`config.mk`:
```
export PLATFORM = ihp-sg13g2
export DESIGN_NAME = sata_link_rx_framer
export DESIGN_NICKNAME = d
export VERILOG_FILES = /design/src/rtl/sata_link_rx_framer.sv
export SDC_FILE = /design/constraint.sdc
export NUM_CORES = 1
export LEC_CHECK = 0
export BUFFER_PORTS_ARGS = -buffer_cell sg13g2_buf_2
export CAP_MARGIN = 20
export CORE_ASPECT_RATIO = 1.5
export CORE_MARGIN = 20
export CORE_UTILIZATION = 50
export DETAILED_ROUTE_END_ITERATION = 8
export PLACE_DENSITY = 0.82
export SETUP_SLACK_MARGIN = 0.4
export SLEW_MARGIN = 40
export SYNTH_ARGS = -nofsm -noshare
export SYNTH_HDL_FRONTEND = slang
export SYNTH_SLANG_ARGS = --single-unit
export TNS_END_PERCENT = 100
```
`constraint.sdc`:
```
create_clock -name clk -period 2.2 [get_ports clk]
set_input_delay 0.55 -clock clk [delete_from_list [all_inputs] [get_ports clk]]
set_output_delay 0.55 -clock clk [all_outputs]
set_load 0.05 [all_outputs]
```
`src/rtl/sata_link_rx_framer.sv`:
```
// rtl/sata_link_rx_framer.sv - SATA link-layer receive framer: primitive decode, CONT handling, frame extraction
//
// Ports:
//   clk, reset        rising-edge clock; asynchronous active-high reset
//   phy_dat[31:0]     received dword, byte 0 in [7:0]
//   phy_datak[3:0]    per-byte K flags; 4'b0001 = primitive, 4'b0000 = data
//   phy_val           phy_dat/phy_datak valid this cycle
//   rx_dat[31:0]      frame dword (still scrambled), CRC dword included
//   rx_val            rx_dat valid, single-cycle per dword, no backpressure
//   rx_eop            last dword of the frame
//   prim_code[3:0]    last received primitive code (0 = unrecognised K dword)
//   prim_val          pulse: prim_code updated
//   stat_abort        pulse: frame ended by SYNC or SOF
//   stat_overlong     pulse: frame exceeded MAXLEN dwords
//   stat_code_err     pulse: unrecognised K dword

module sata_link_rx_framer #(
    parameter int MAXLEN = 2050
) (
    input  logic        clk,
    input  logic        reset,
    input  logic [31:0] phy_dat,
    input  logic [3:0]  phy_datak,
    input  logic        phy_val,
    output logic [31:0] rx_dat,
    output logic        rx_val,
    output logic        rx_eop,
    output logic [3:0]  prim_code,
    output logic        prim_val,
    output logic        stat_abort,
    output logic        stat_overlong,
    output logic        stat_code_err
);

    // Wide enough to hold MAXLEN+1 without wrapping.
    localparam int CW = $clog2(MAXLEN + 2);
    localparam logic [CW-1:0] MAX_CNT = CW'(MAXLEN);

    localparam logic [3:0] P_SYNC = 4'd1;
    localparam logic [3:0] P_SOF  = 4'd7;
    localparam logic [3:0] P_EOF  = 4'd8;

    typedef enum logic [1:0] {
        IDLE  = 2'd0,
        FRAME = 2'd1,
        DROP  = 2'd2
    } state_t;

    state_t        state, state_n;
    logic [31:0]   hold_dat, hold_dat_n;
    logic          hold_full, hold_full_n;
    logic [CW-1:0] count, count_n;
    logic          cont, cont_n;

    logic [31:0]   rx_dat_n;
    logic          rx_val_n, rx_eop_n;
    logic [3:0]    prim_code_n;
    logic          prim_val_n, stat_abort_n, stat_overlong_n, stat_code_err_n;

    logic          is_data, is_k, is_align, is_cont, dec_known;
    logic [3:0]    dec_code;

    // Primitive decode. Only datak=0001 can be a primitive; any other
    // non-zero datak pattern falls through as an unknown K dword.
    always_comb begin
        is_data   = phy_val && (phy_datak == 4'b0000);
        is_k      = phy_val && (phy_datak != 4'b0000);
        is_align  = 1'b0;
        is_cont   = 1'b0;
        dec_known = 1'b0;
        dec_code  = 4'd0;
        if (is_k && phy_datak == 4'b0001) begin
            dec_known = 1'b1;
            case (phy_dat)
                32'hB5B5957C: dec_code = 4'd1;
                32'h5757B57C: dec_code = 4'd2;
                32'h4A4A957C: dec_code = 4'd3;
                32'h5555B57C: dec_code = 4'd4;
                32'h3535B57C: dec_code = 4'd5;
                32'h5656B57C: dec_code = 4'd6;
                32'h3737B57C: dec_code = 4'd7;
                32'hD5D5B57C: dec_code = 4'd8;
                32'hD5D5AA7C: dec_code = 4'd9;
                32'h9595AA7C: dec_code = 4'd10;
                32'h5858B57C: dec_code = 4'd11;
                32'h3636B57C: dec_code = 4'd12;
                32'h9999AA7C: begin is_cont  = 1'b1; dec_known = 1'b0; end
                32'h7B4A4ABC: begin is_align = 1'b1; dec_known = 1'b0; end
                default:      dec_known = 1'b0;
            endcase
        end
    end

    always_comb begin
        state_n         = state;
        hold_dat_n      = hold_dat;
        hold_full_n     = hold_full;
        count_n         = count;
        cont_n          = cont;
        rx_dat_n        = rx_dat;
        rx_val_n        = 1'b0;
        rx_eop_n        = 1'b0;
        prim_code_n     = prim_code;
        prim_val_n      = 1'b0;
        stat_abort_n    = 1'b0;
        stat_overlong_n = 1'b0;
        stat_code_err_n = 1'b0;

        if (is_k && !is_align) begin
            if (is_cont) begin
                // Previous primitive stays in effect; following data is junk.
                cont_n = 1'b1;
            end else begin
                cont_n     = 1'b0;
                prim_val_n = 1'b1;
                if (!dec_known) begin
                    prim_code_n     = 4'd0;
                    stat_code_err_n = 1'b1;
                end else begin
                    prim_code_n = dec_code;
                    case (state)
                        IDLE: begin
                            if (dec_code == P_SOF) begin
                                state_n     = FRAME;
                                hold_full_n = 1'b0;
                                count_n     = '0;
                            end
                        end
                        FRAME: begin
                            if (dec_code == P_EOF || dec_code == P_SYNC || dec_code == P_SOF) begin
                                // Flush whatever is held as the frame's last dword.
                                rx_val_n    = hold_full;
                                rx_eop_n    = hold_full;
                                rx_dat_n    = hold_full ? hold_dat : rx_dat;
                                hold_full_n = 1'b0;
                                count_n     = '0;
                                state_n     = (dec_code == P_SOF) ? FRAME : IDLE;
                                stat_abort_n = (dec_code != P_EOF);
                            end
                        end
                        DROP: begin
                            if (dec_code == P_EOF || dec_code == P_SYNC) begin
                                state_n = IDLE;
                            end else if (dec_code == P_SOF) begin
                                state_n     = FRAME;
                                hold_full_n = 1'b0;
                                count_n     = '0;
                            end
                        end
                        default: state_n = IDLE;
                    endcase
                end
            end
        end else if (is_data && !cont && state == FRAME) begin
            if (count == MAX_CNT) begin
                // This dword would overflow the frame: drop it, close the frame.
                rx_val_n        = hold_full;
                rx_eop_n        = hold_full;
                rx_dat_n        = hold_full ? hold_dat : rx_dat;
                hold_full_n     = 1'b0;
                stat_overlong_n = 1'b1;
                state_n         = DROP;
            end else begin
                // One-dword delay so EOF can mark the previous dword as last.
                rx_val_n    = hold_full;
                rx_dat_n    = hold_full ? hold_dat : rx_dat;
                hold_dat_n  = phy_dat;
                hold_full_n = 1'b1;
                count_n     = count + 1'b1;
            end
        end
    end

    always_ff @(posedge clk or posedge reset) begin
        if (reset) begin
            state         <= IDLE;
            hold_dat      <= '0;
            hold_full     <= 1'b0;
            count         <= '0;
            cont          <= 1'b0;
            rx_dat        <= '0;
            rx_val        <= 1'b0;
            rx_eop        <= 1'b0;
            prim_code     <= '0;
            prim_val      <= 1'b0;
            stat_abort    <= 1'b0;
            stat_overlong <= 1'b0;
            stat_code_err <= 1'b0;
        end else begin
            state         <= state_n;
            hold_dat      <= hold_dat_n;
            hold_full     <= hold_full_n;
            count         <= count_n;
            cont          <= cont_n;
            rx_dat        <= rx_dat_n;
            rx_val        <= rx_val_n;
            rx_eop        <= rx_eop_n;
            prim_code     <= prim_code_n;
            prim_val      <= prim_val_n;
            stat_abort    <= stat_abort_n;
            stat_overlong <= stat_overlong_n;
            stat_code_err <= stat_code_err_n;
        end
    end

endmodule

```
Word-level counts from Yosys, hierarchy flattened --
Index checks and enable logic that the tools add are counted.
Word-level totals: output and inout bits 42, bits in registers 90, input bits 39
Cells by class: $add $sub $neg 1, reductions and logical operators 22, bitwise operators 3, equality and inequality tests 30, multiplexer cells 67
Operators with widths (number):
- two-way mux 32 bit | 7
- == test 32 x 31 -> 1 bit (second input constant) | 6
- == test 32 bit (second input constant) | 5
- == test 32 x 30 -> 1 bit (second input constant) | 3
- two-way mux 12 bit | 8
- one-hot mux 4 bit (12 select lines) | 1
- two-way mux 1 bit | 38
- one-hot mux 12 bit (3 select lines) | 1
- two-way mux 2 bit | 8
- adder 12 x 1 -> 12 bit (second input constant) | 1
- == test 12 bit (second input constant) | 1
- OR reduction 12 bit | 1
- AND reduction 5 bit | 2
- == test 4 x 1 -> 1 bit (second input constant) | 2
- two-way mux 4 bit | 2
- AND reduction 7 bit | 1
- logical AND 1 bit | 6
- != test 2 bit (second input constant) | 3
- != test 3 bit (second input constant) | 2
- one-hot mux 2 bit (3 select lines) | 1
- AND reduction 6 bit | 1
- == test 4 x 3 -> 1 bit (second input constant) | 1
- == test 4 bit (second input constant) | 1
- zero test 4 bit | 1
- other kinds (14) | 20

Depth between registers and ports, before layout --
Gate-level depths: netlist (run 1).
word-level depth 12, gate-level depth with buffers 13, depth with buffers taken out 9

Least setup slack after synthesis (run 1) --
OpenSTA, ideal clock, no wires.
path type input to register, from input phy_dat[4], to register rx_dat[10], library setup time 0.118 ns, cell stages on the path 13, setup slack 0.058 ns, required time 2.082 ns, buffers on the path 4, data arrival time 2.023 ns, cell sequence and2_1 > nand4_1 > buf_1 > or4_1 > a21o_1 > and3_1 > buf_1 > and3_1 > o21ai_1 > a21oi_2 > buf_8 > buf_16 > mux2_1
On the way: longest elaborated chain between the ends 8
RTL lines:
- start: declaration | line 22 | input logic [31:0] phy_dat,
- == test 32 x 30 -> 1 bit (tied with other cells) | line 74 | case (phy_dat)
- one-hot mux 4 bit (12 select lines) | line 74
- two-way mux 4 bit | line 72 | if (is_k && phy_datak == 4'b0001) begin
- == test 4 bit or == test 4 x 1 -> 1 bit (tied branches) | line 130 | if (dec_code == P_EOF || dec_code == P_SYNC || dec_code == P_SOF) begin
- logical OR 1 bit (2 in a row) | line 130
- != test 2 x 1 -> 1 bit (no line)
- AND reduction 5 bit (no line)
- end signal: assignment | line 195 | rx_dat <= rx_dat_n;
- end: declaration | line 25 | output logic [31:0] rx_dat,
Parallel ways exist; a longest one is shown, timed or not. A chain may end at the register's enable or synchronous reset.

Worst setup path in the final report (run 1) --
from input phy_dat[22], to register rx_dat[23]
Same word-level chain as after synthesis.

==> results.yml, run 1 <==
status:
  status: "finished with violations"
  violations: "fanout limit, setup timing"
timing:
  setup_slack_ns: -0.02700
  worst_pin_slew_ns: 0.2611
  slew_headroom: 0.8959
  drv_slew: 0
  finalCriticalPeriod_ns: 2.227
  finalHoldViolCount: 0
  max_freq_mhz: 449.0
  fin_crit_sh: 1.012
  drv_fanout: 1
  rsz0062_at_grt: "yes"
  final-setup-viol-count: 20
  fin_worst_skew_ns: 0.02241
power:
  switchingPower_mw: 0.6515
  power.leakage_nw: 381.7
  p_seq_frac: 0.557
  p_int_mw: 3.462
  p_clk_frac: 0.389
  pwr-share-comb: 0.054
  powerDensity_nw_per_um2: 360.6
  sw_frac_of_total: 0.1584
  ir_drop_mv: 7.268
hold_path:
  min-delay-start: "prim_code[0]"
  worstHoldPathCells: 2
  hold_class: "reg2reg"
  min_to: "prim_code[0]"
grt:
  grt_pass1_vias: 4150
  grt-ovfl-total: 0
  grt_pass1_wl_um: 29000
  antenna_found_initial: 0
  grt_max_degree: 17
  grt_usage: 0.09218
worst_setup_path:
  reg2regPathDepth: 9
  r2r_slack_ns: 0.51
  r2r-end: "count[10]"
  critPathCaptureType: "flip-flop"
  path_max_fanout: 8
  path_class: "in2reg"
  crit_arrival_ns: 2.41
  worst_setup_path_start_kind: "primary input"
  required_ns: 2.38
  rr_startpoint: "count[2]"
die:
  io-pin-count: 81
  tap_cells: 0
  core_um2: 15680
  die_w_um: 144.1
  start_util: 0.5184
  num_rows: 40
  dieArea_um2: 28260
  fp.dieH_um: 196.1
final_layout:
  fillCellCount: 613
  multi_input_area_um2: 3442
  post-route-util: 0.7277
  drive_gt1_frac: 0.2667
  final-seq-area_um2: 4409
  area_delta_synth_final_pct: 40.37
  final_cells: 660
  finalNetCount: 695
  antennaDiodeCount: 0
detailed_routing:
  num_vias: 4380
  routed_via_density: 6.636
  metal2Wirelength_um: 10760
  drtIter0Drc: 356
  drt_pass1_iterations: 5
  drc: 0
  ant_nets: 0
  routed-wl-metal4_um: 2132
  metal3_wirelength_um: 7190
  top_layer: "Metal5"
  wl_um: 20110
  avgRoutedWirePerCell_um: 30.47
clocking:
  clk_pin_slew_ns: 0.03
  htree_levels: 4
  cts-hold-fix-buffers: 0
  numCtsBuffers: 17
  cts_sinks: 90
  tritoncts: "done"
  cts-root-buf: "buf_8"
  clockBufferDepth: 2
  clk_latency_ns: 0.31
synthesis:
  synth_seq_cells: 90
  syn-cell-area_um2: 8127
  synth.avg_cell_area_um2: 19.72
  yosysWarnings: 1
  synth_top_area_cell: "dfrbpq_1"
  syn_inst: 412
  synthTopCellsByArea: "dfrbpq_1, mux2_1, o21ai_1"
  syn-num-nets: 451
  synth_cell_types: 35
  synth.yosys.seq_area_share: 0.5425
  synth_top_area_share: 0.5425
place:
  hpwl_um: 13600
  pre_cts_ws_ns: -0.2568
  gp_congestion: 0.5189
  post-place-cells: 591
  numPortBuffers: 80
run:
  maxCapViolations: 0
==> worst max-delay path: stages <==
cell,delay [ns]
buf_2,0.09
nor2_1,0.15
nand4_1,0.20
a221oi_1,0.29
o21ai_1,0.15
buf_1,0.13
and3_1,0.12
o21ai_1,0.18
a21oi_2,0.19
buf_2,0.13
buf_8,0.09
mux2_1,0.14
==> state kept, by name, summed over array words and instances (netlist names), 2 cells and up <==
register	count
rx_dat	32
state	2
count	12
prim_code	4
hold_dat	32
==> cells in the final DEF (no fill, tap or decap), types with 6 or more instances in the layout <==
| cell type | n |
|---|---|
| buf_1 | 120 |
| buf_2 | 92 |
| dfrbpq_1 | 90 |
| mux2_1 | 64 |
| inv_1 | 33 |
| buf_16 | 26 |
| o21ai_1 | 22 |
| buf_8 | 19 |
| nand2_1 | 17 |
| nor2_1 | 16 |
| nand4_1 | 15 |
| and2_1 | 12 |
| nand3_1 | 12 |
| nand2b_1 | 11 |
| nor4_2 | 10 |
| or2_1 | 9 |
| a21oi_1 | 9 |
| nor2b_1 | 7 |
| a21oi_2 | 7 |
| nor4_1 | 7 |
| a22oi_1 | 7 |
| nand3b_1 | 6 |
| a221oi_1 | 6 |
==> Yosys cell counts <==
cell type / instances
a21o_1: 4
a21oi_1: 13
a21oi_2: 3
a221oi_1: 6
a22oi_1: 7
and2_1: 13
and3_1: 2
and4_1: 2
buf_1: 7
buf_16: 3
buf_2: 3
buf_4: 3
buf_8: 1
dfrbpq_1: 90
inv_1: 29
mux2_1: 64
nand2_1: 21
nand2_2: 1
nand2b_1: 12
nand3_1: 12
nand3b_1: 6
nand4_1: 15
nor2_1: 21
nor2b_1: 7
nor2b_2: 1
nor3_1: 5
nor3_2: 2
nor4_1: 15
nor4_2: 2
o21ai_1: 22
or2_1: 9
or3_1: 3
or4_1: 5
xnor2_1: 2
xor2_1: 1
==> logic make-up after synthesis <==
family / count (synthesis) / synth area share
muxes: 64 / 0.1429
buffers and inverters: 46 / 0.05403
AOI/OAI and AO/OA: 55 / 0.07074
and+or+nand+nor: 154 / 0.1844
DFF: 90 / 0.5425
xor gates and xnor gates: 3 / 0.005359
==> stage by stage <==
step | cell area (um2) | hold slack, ns | setup TNS [ns] | total power [mW]
after global routing | 11410 | 0.2614 | -1.483 | 4.217
after floorplan | 8314 | 0.2607 | 0 | 2.405
after global placement | 9627 | 0.2773 | -5.858 | 2.492
final | 11410 | 0.2985 | -0.2811 | 4.114
after CTS | 11160 | 0.3036 | 0 | 4.112
after detailed placement | 9627 | 0.2779 | -9.595 | 2.504
==> power groups by stage <==
stage                     registers [mW]  logic (mW)  clock network [mW]
after floorplan                     2.31      0.0953                   0
final                               2.29       0.223                1.60
after detailed placement            2.31       0.194                   0
after global placement              2.31       0.186                   0
after CTS                           2.29       0.211                1.61
after global routing                2.29       0.240                1.68
==> worst max-delay path by stage <==
stage / cells past startpoint / endpoint / startpoint
global route: 12 / rx_dat[23] / phy_dat[22]
finish: 12 / rx_dat[23] / phy_dat[22]
global placement: 13 / rx_dat[13] / phy_dat[4]
detailed placement: 12 / rx_dat[23] / phy_dat[4]
CTS: 14 / rx_dat[11] / phy_dat[1]
floorplan: 11 / rx_dat[10] / phy_dat[21]
==> per-layer routing <==
metal | vias to the layer above | track usage
Metal1 | 2034 | -
Metal2 | 2027 | 0.2587
Metal3 | 313 | 0.1144
Metal4 | 6 | 0.01720
Metal5 | - | 0
==> area by class of cell <==
cell class / count / area share
flip-flops and latches: 90 / 0.3865
multi-input cells: 276 / 0.3017
repair buffers: 242 / 0.2290
clock buffers: 17 / 0.06569
inverters: 29 / 0.01416
clock inverters: 6 / 0.002863
==> what timing repair did <==
item                       4_1_cts  5_1_grt
setup endpoints to repair       81       85
resized for setup               49       25
pin swaps                       24       27
setup buffers                   36       10
Note: power is estimated with default switching activity, not from simulation.
==> inputs of run 2 (changes only) <==
- CORE_UTILIZATION: 50 -> 35
- PLACE_DENSITY: 0.82 -> 0.62
==> results.yml, run 2 (same netlist as run 1, synthesis figures left out) <==
final_layout:
  post-route-util: 0.5034
  finalNetCount: 675
  antennaDiodeCount: 0
  final_common_cell: "buf_1"
  drive_gt1_frac: 0.2641
  area_delta_synth_final_pct: 39.18
  final_area_um2: 11310
  final_cells: 640
  reg.largest.list: "hold_dat: 32 flops, rx_dat: 32 flops, count: 12 flops"
  layout_common_cells: "buf_1, dfrbpq_1, buf_2, mux2_1, inv_1"
power:
  p_total_mw: 4.101
  p_clk_frac: 0.388
  sw_frac_of_total: 0.1545
  switchingPower_mw: 0.6336
  p_int_mw: 3.467
  p_seq_frac: 0.558
  pwr-share-comb: 0.054
  power.leakage_nw: 788.3
  powerDensity_nw_per_um2: 362.6
  ir_drop_mv: 12.50
die:
  fp.dieH_um: 226.6
  tap_cells: 0
  start_util: 0.3617
  num_rows: 48
  core_um2: 22470
  io-pin-count: 81
  dieArea_um2: 37260
  die_w_um: 164.4
place:
  gp_congestion: 0.4939
  post-place-cells: 578
  numPortBuffers: 80
  hpwl_um: 13940
  pre_cts_ws_ns: -0.1518
  place_area_um2: 9587
timing:
  drv_slew: 0
  slew_headroom: 0.8979
  hold_slack_ns: 0.2953
  finalHoldViolCount: 0
  finalCriticalPeriod_ns: 2.020
  rsz0062_at_grt: "yes"
  setup_slack_ns: 0.1800
  worst_pin_slew_ns: 0.2559
  fin_worst_skew_ns: 0.01031
  drv_fanout: 1
  setup_tns_ns: 0
  max_freq_mhz: 495.0
  final-setup-viol-count: 0
  fin_crit_sh: 0.9182
worst_setup_path:
  critPathCaptureType: "flip-flop"
  required_ns: 2.38
  path_class: "in2reg"
  crit_chain: "buf_16 > nand2b_2 > or4_1 > buf_2 > nor4_2 > buf_1 > a22oi_1 > nand4_1 > a21oi_2 > nand3b_1 > a21oi_2 > buf_8 > buf_8 > mux2_1"
  cp_num_buf_inv: 5
  path_max_fanout: 8
  crit_family: "simple AND/OR/NAND/NOR gates"
  max_stage_delay_ns: 0.20
  crit_slowest_cell: "or4_1"
  worst_setup_path_start_kind: "primary input"
  crit_arrival_ns: 2.20
clocking:
  tritoncts: "done"
  clk_pin_slew_ns: 0.03
  cts-hold-fix-buffers: 0
  cts_sinks: 90
  htree_levels: 4
  clk_latency_ns: 0.30
  cts-root-buf: "buf_8"
  numCtsBuffers: 17
  clockBufferDepth: 2
status:
  violations: "fanout limit"
  status: "finished with violations"
grt:
  grt_max_degree: 17
  grt_usage: 0.06636
  grt_pass1_wl_um: 27450
  antenna_found_initial: 0
  grt-ovfl-total: 0
  grt_pass1_vias: 3963
detailed_routing:
  drt_pass1_iterations: 4
  drc: 0
  avgRoutedWirePerCell_um: 28.14
  wl_um: 18010
  routed_via_density: 6.056
  drtIter0Drc: 186
  ant_nets: 0
  num_vias: 3876
hold_path:
  hold_class: "reg2reg"
run:
  maxCapViolations: 0
==> run 2: path summary, 6_finish.rpt <==
check / from / endpoint / slack [ns] / depth (start not counted)
worst max-delay path: phy_dat[21] / rx_dat[2] / 0.18 / 14
worst min-delay path: prim_code[0] / prim_code[0] / 0.30 / 2
worst max register to register: count[2] / count[10] / 0.47 / 9
worst min register to register: prim_code[0] / prim_code[0] / 0.30 / 2
max in group asynchronous: reset / hold_dat[16] / 1.12 / 5
min in group asynchronous: reset / count[2] / 0.54 / 2
==> run 2: area by class of cell <==
class | instances | area [um2]
clock inverter | 6 | 32.66
fill | 1244 | 11160
multi-input combinational | 276 | 3444
clock buffer | 17 | 749.3
timing repair buffer | 222 | 2515
sequential | 90 | 4409
inverter | 29 | 161.5
==> run 2: worst reg2reg max path: stages, from the launching register on <==
cell	delay [ns]
dfrbpq_1	0.23
nand4_1	0.18
nor2_1	0.14
inv_1	0.08
nor2_1	0.22
nand3_1	0.18
nor2_1	0.23
nand2_1	0.10
a221oi_1	0.16
o21ai_1	0.08
==> run 2: layer usage <==
metal	share of wire	GRT usage	vias up	routed length [um]
Metal1	-	-	2002	-
Metal2	0.58	0.1822	1775	10440
Metal3	0.39	0.09138	99	6966
Metal4	0.033	0.001439	0	598
Metal5	0	0	-	0
==> run 2: what timing repair did <==
action,in CTS,in global routing
resized for setup,37,24
gates cloned,0,0
pin swaps,21,28
setup buffers,27,12
setup endpoints to repair,80,82
==> run 2: power by group through the flow <==
stage | clock (mW) | combinational, mW | sequential (mW)
after detailed placement | 0 | 0.188 | 2.31
after floorplan | 0 | 0.0953 | 2.31
after CTS | 1.62 | 0.210 | 2.29
after global routing | 1.68 | 0.243 | 2.29
final | 1.59 | 0.222 | 2.29
after global placement | 0 | 0.183 | 2.31
==> inputs of run 3 (changes only) <==
- ABC_AREA: default -> 1
- PLACE_DENSITY: 0.62 -> 0.61
==> results.yml, run 3 <==
place:
  hpwl_um: 14150
  place_area_um2: 9778
  gp_congestion: 0.5358
  post-place-cells: 656
  numPortBuffers: 80
timing:
  hold_slack_ns: 0.2854
  drv_fanout: 1
  finalCriticalPeriod_ns: 1.975
  max_freq_mhz: 506.2
  rsz0062_at_grt: "yes"
  slew_headroom: 0.8921
  fin_worst_skew_ns: 0.004619
  fin_crit_sh: 0.8979
  drv_slew: 0
  final-setup-viol-count: 0
  finalHoldViolCount: 0
  worst_pin_slew_ns: 0.2705
worst_setup_path:
  r2r-end: "count[11]"
  worst_setup_path_start_kind: "primary input"
  reg2regPathDepth: 16
  rr_startpoint: "count[1]"
  required_ns: 2.37
  path_class: "in2reg"
  path_max_fanout: 4
  critPathCaptureType: "flip-flop"
  r2r_slack_ns: 0.49
  crit_arrival_ns: 2.14
synthesis:
  syn_inst: 521
  synthTopCellsByCount: "dfrbpq_1, nand2_1, nor2_1"
  yosysWarnings: 1
  synth_top_area_cell: "dfrbpq_1"
  synth_top_area_share: 0.5207
  syn-num-nets: 560
  synthFlopType: "dfrbpq_1"
  syn-cell-area_um2: 8468
  synth_seq_cells: 90
  synth.yosys.seq_area_share: 0.5207
  synth.avg_cell_area_um2: 16.25
  synth_cell_types: 27
  synthTopCellsByArea: "dfrbpq_1, mux2_1, nand2_1"
  synth_most_common_cell: "dfrbpq_1"
detailed_routing:
  drc: 0
  metal3_wirelength_um: 7221
  routed-wl-metal4_um: 1076
  avgRoutedWirePerCell_um: 25.27
  metal2Wirelength_um: 10120
  wl_um: 18430
  ant_nets: 0
  drt_pass1_iterations: 4
  num_vias: 4139
  drtIter0Drc: 208
  routed_via_density: 5.678
  top_layer: "Metal5"
die:
  fp.dieH_um: 230.5
  start_util: 0.3608
  tap_cells: 0
  dieArea_um2: 38490
  io-pin-count: 81
  core_um2: 23470
  die_w_um: 167
  num_rows: 49
clocking:
  htree_levels: 4
  cts-root-buf: "buf_8"
  numCtsBuffers: 17
  clk_latency_ns: 0.30
  clockBufferDepth: 2
  tritoncts: "done"
  clk_pin_slew_ns: 0.03
  cts-hold-fix-buffers: 0
  cts_sinks: 90
grt:
  antenna_found_initial: 0
  grt_pass1_wl_um: 28640
  grt-ovfl-total: 0
  grt_pass1_vias: 4259
  grt_max_degree: 17
  grt_usage: 0.06504
final_layout:
  fillCellCount: 1366
  drive_gt1_frac: 0.3155
  layout_common_cells: "dfrbpq_1, buf_1, buf_2, inv_1, nand2_1"
  final_cells: 729
  multi_input_area_um2: 3747
  antennaDiodeCount: 0
  reg.largest.list: "hold_dat: 32 flops, rx_dat: 32 flops, count: 12 flops"
  area_delta_synth_final_pct: 35.03
  finalNetCount: 764
  final-seq-area_um2: 4409
  final_area_um2: 11430
run:
  maxCapViolations: 0
hold_path:
  min-delay-start: "count[2]"
  hold_class: "reg2reg"
  min_to: "count[2]"
  worstHoldPathCells: 2
power:
  ir_drop_mv: 6.682
  p_total_mw: 3.953
  power.leakage_nw: 829.2
  powerDensity_nw_per_um2: 345.7
status:
  violations: "fanout limit"
  status: "finished with violations"
[run 3: changes by cell type in the layout (fill, tap and decap cells not counted), moves of 11 or more]
| cell | delta |
|---|---|
| mux2_1 | -16 |
| nand2_1 | +38 |
| nand3_1 | +13 |
| o21ai_1 | -11 |
| nor2_2 | +20 |
| inv_1 | +25 |
| nand2_2 | +44 |
| nor2_1 | +33 |
| buf_1 | -16 |
| a21oi_1 | +16 |
| buf_8 | -11 |
| inv_2 | +12 |
[run 3: through the flow]
| stage | TNS [ns] | setup WS (ns) | utilization |
|---|---|---|---|
| final | 0 | 0.2245 | 0.4872 |
| after CTS | 0 | 0.3135 | 0.4752 |
| after floorplan | 0 | 0.2487 | - |
| after global placement | -0.2852 | -0.02805 | 0.4166 |
| after global routing | 0 | 0.1182 | 0.4872 |
| after detailed placement | -2.248 | -0.08842 | 0.4166 |
[run 3: power breakdown]
| group | internal [mW] | total (mW) | switching [mW] |
|---|---|---|---|
| sequential | 2.21 | 2.21 | 0.000590 |
| clock | 1.10 | 1.61 | 0.514 |
| combinational | 0.0514 | 0.129 | 0.0776 |
| total | 3.36 | 3.95 | 0.592 |
[run 3: logic make-up after synthesis]
group | Yosys count | synth area share
simple gates | 255 | 0.2610
xor+xnor | 2 | 0.003428
mux | 48 | 0.1028
compound gates | 47 | 0.05250
flops | 90 | 0.5207
buf+inv | 79 | 0.05957
[run 3: what timing repair did]
item / in CTS / in global routing
setup buffers: 39 / 11
pin swaps: 26 / 27
gates resized for setup: 33 / 31
setup endpoints to repair: 48 / 51
[run 3: layout make-up]
type | count | share of cell area
flip-flops and latches | 90 | 0.3856
multi-input cells | 352 | 0.3277
clock buffers | 17 | 0.06554
inverters | 67 | 0.03459
clock inverters | 6 | 0.002856
repair buffers | 197 | 0.1838
[run 3: critical path: stages]
cell	delay (ns)
buf_2	0.07
inv_2	0.03
nand2_1	0.07
nor3_2	0.14
nand3_1	0.12
buf_4	0.11
nor2_2	0.08
nand2_2	0.07
buf_1	0.08
nand2_2	0.04
nor3_2	0.05
nor2_2	0.07
nor2_2	0.06
buf_1	0.07
buf_1	0.06
buf_1	0.06
buf_1	0.07
buf_1	0.08
buf_1	0.08
buf_1	0.07
buf_2	0.07
a21oi_2	0.06
[run 3: worst max path at each step]
stage	start	to	slack [ns]	depth (start not counted)
4_1_cts	phy_dat[1]	count[3]	0.31	19
6_report	phy_dat[9]	stat_abort	0.22	22
3_3_place_gp	phy_dat[0]	rx_dat[3]	-0.03	16
5_1_grt	phy_dat[0]	stat_abort	0.12	22
2_1_floorplan	phy_dat[2]	count[9]	0.25	17
3_5_place_dp	phy_dat[0]	rx_dat[4]	-0.09	16
[run 3: routing by layer]
metal   track usage  vias up
Metal5            0        -
Metal4     0.003911        2
Metal3      0.09073      134
Metal2       0.1758     1835
Metal1            -     2168
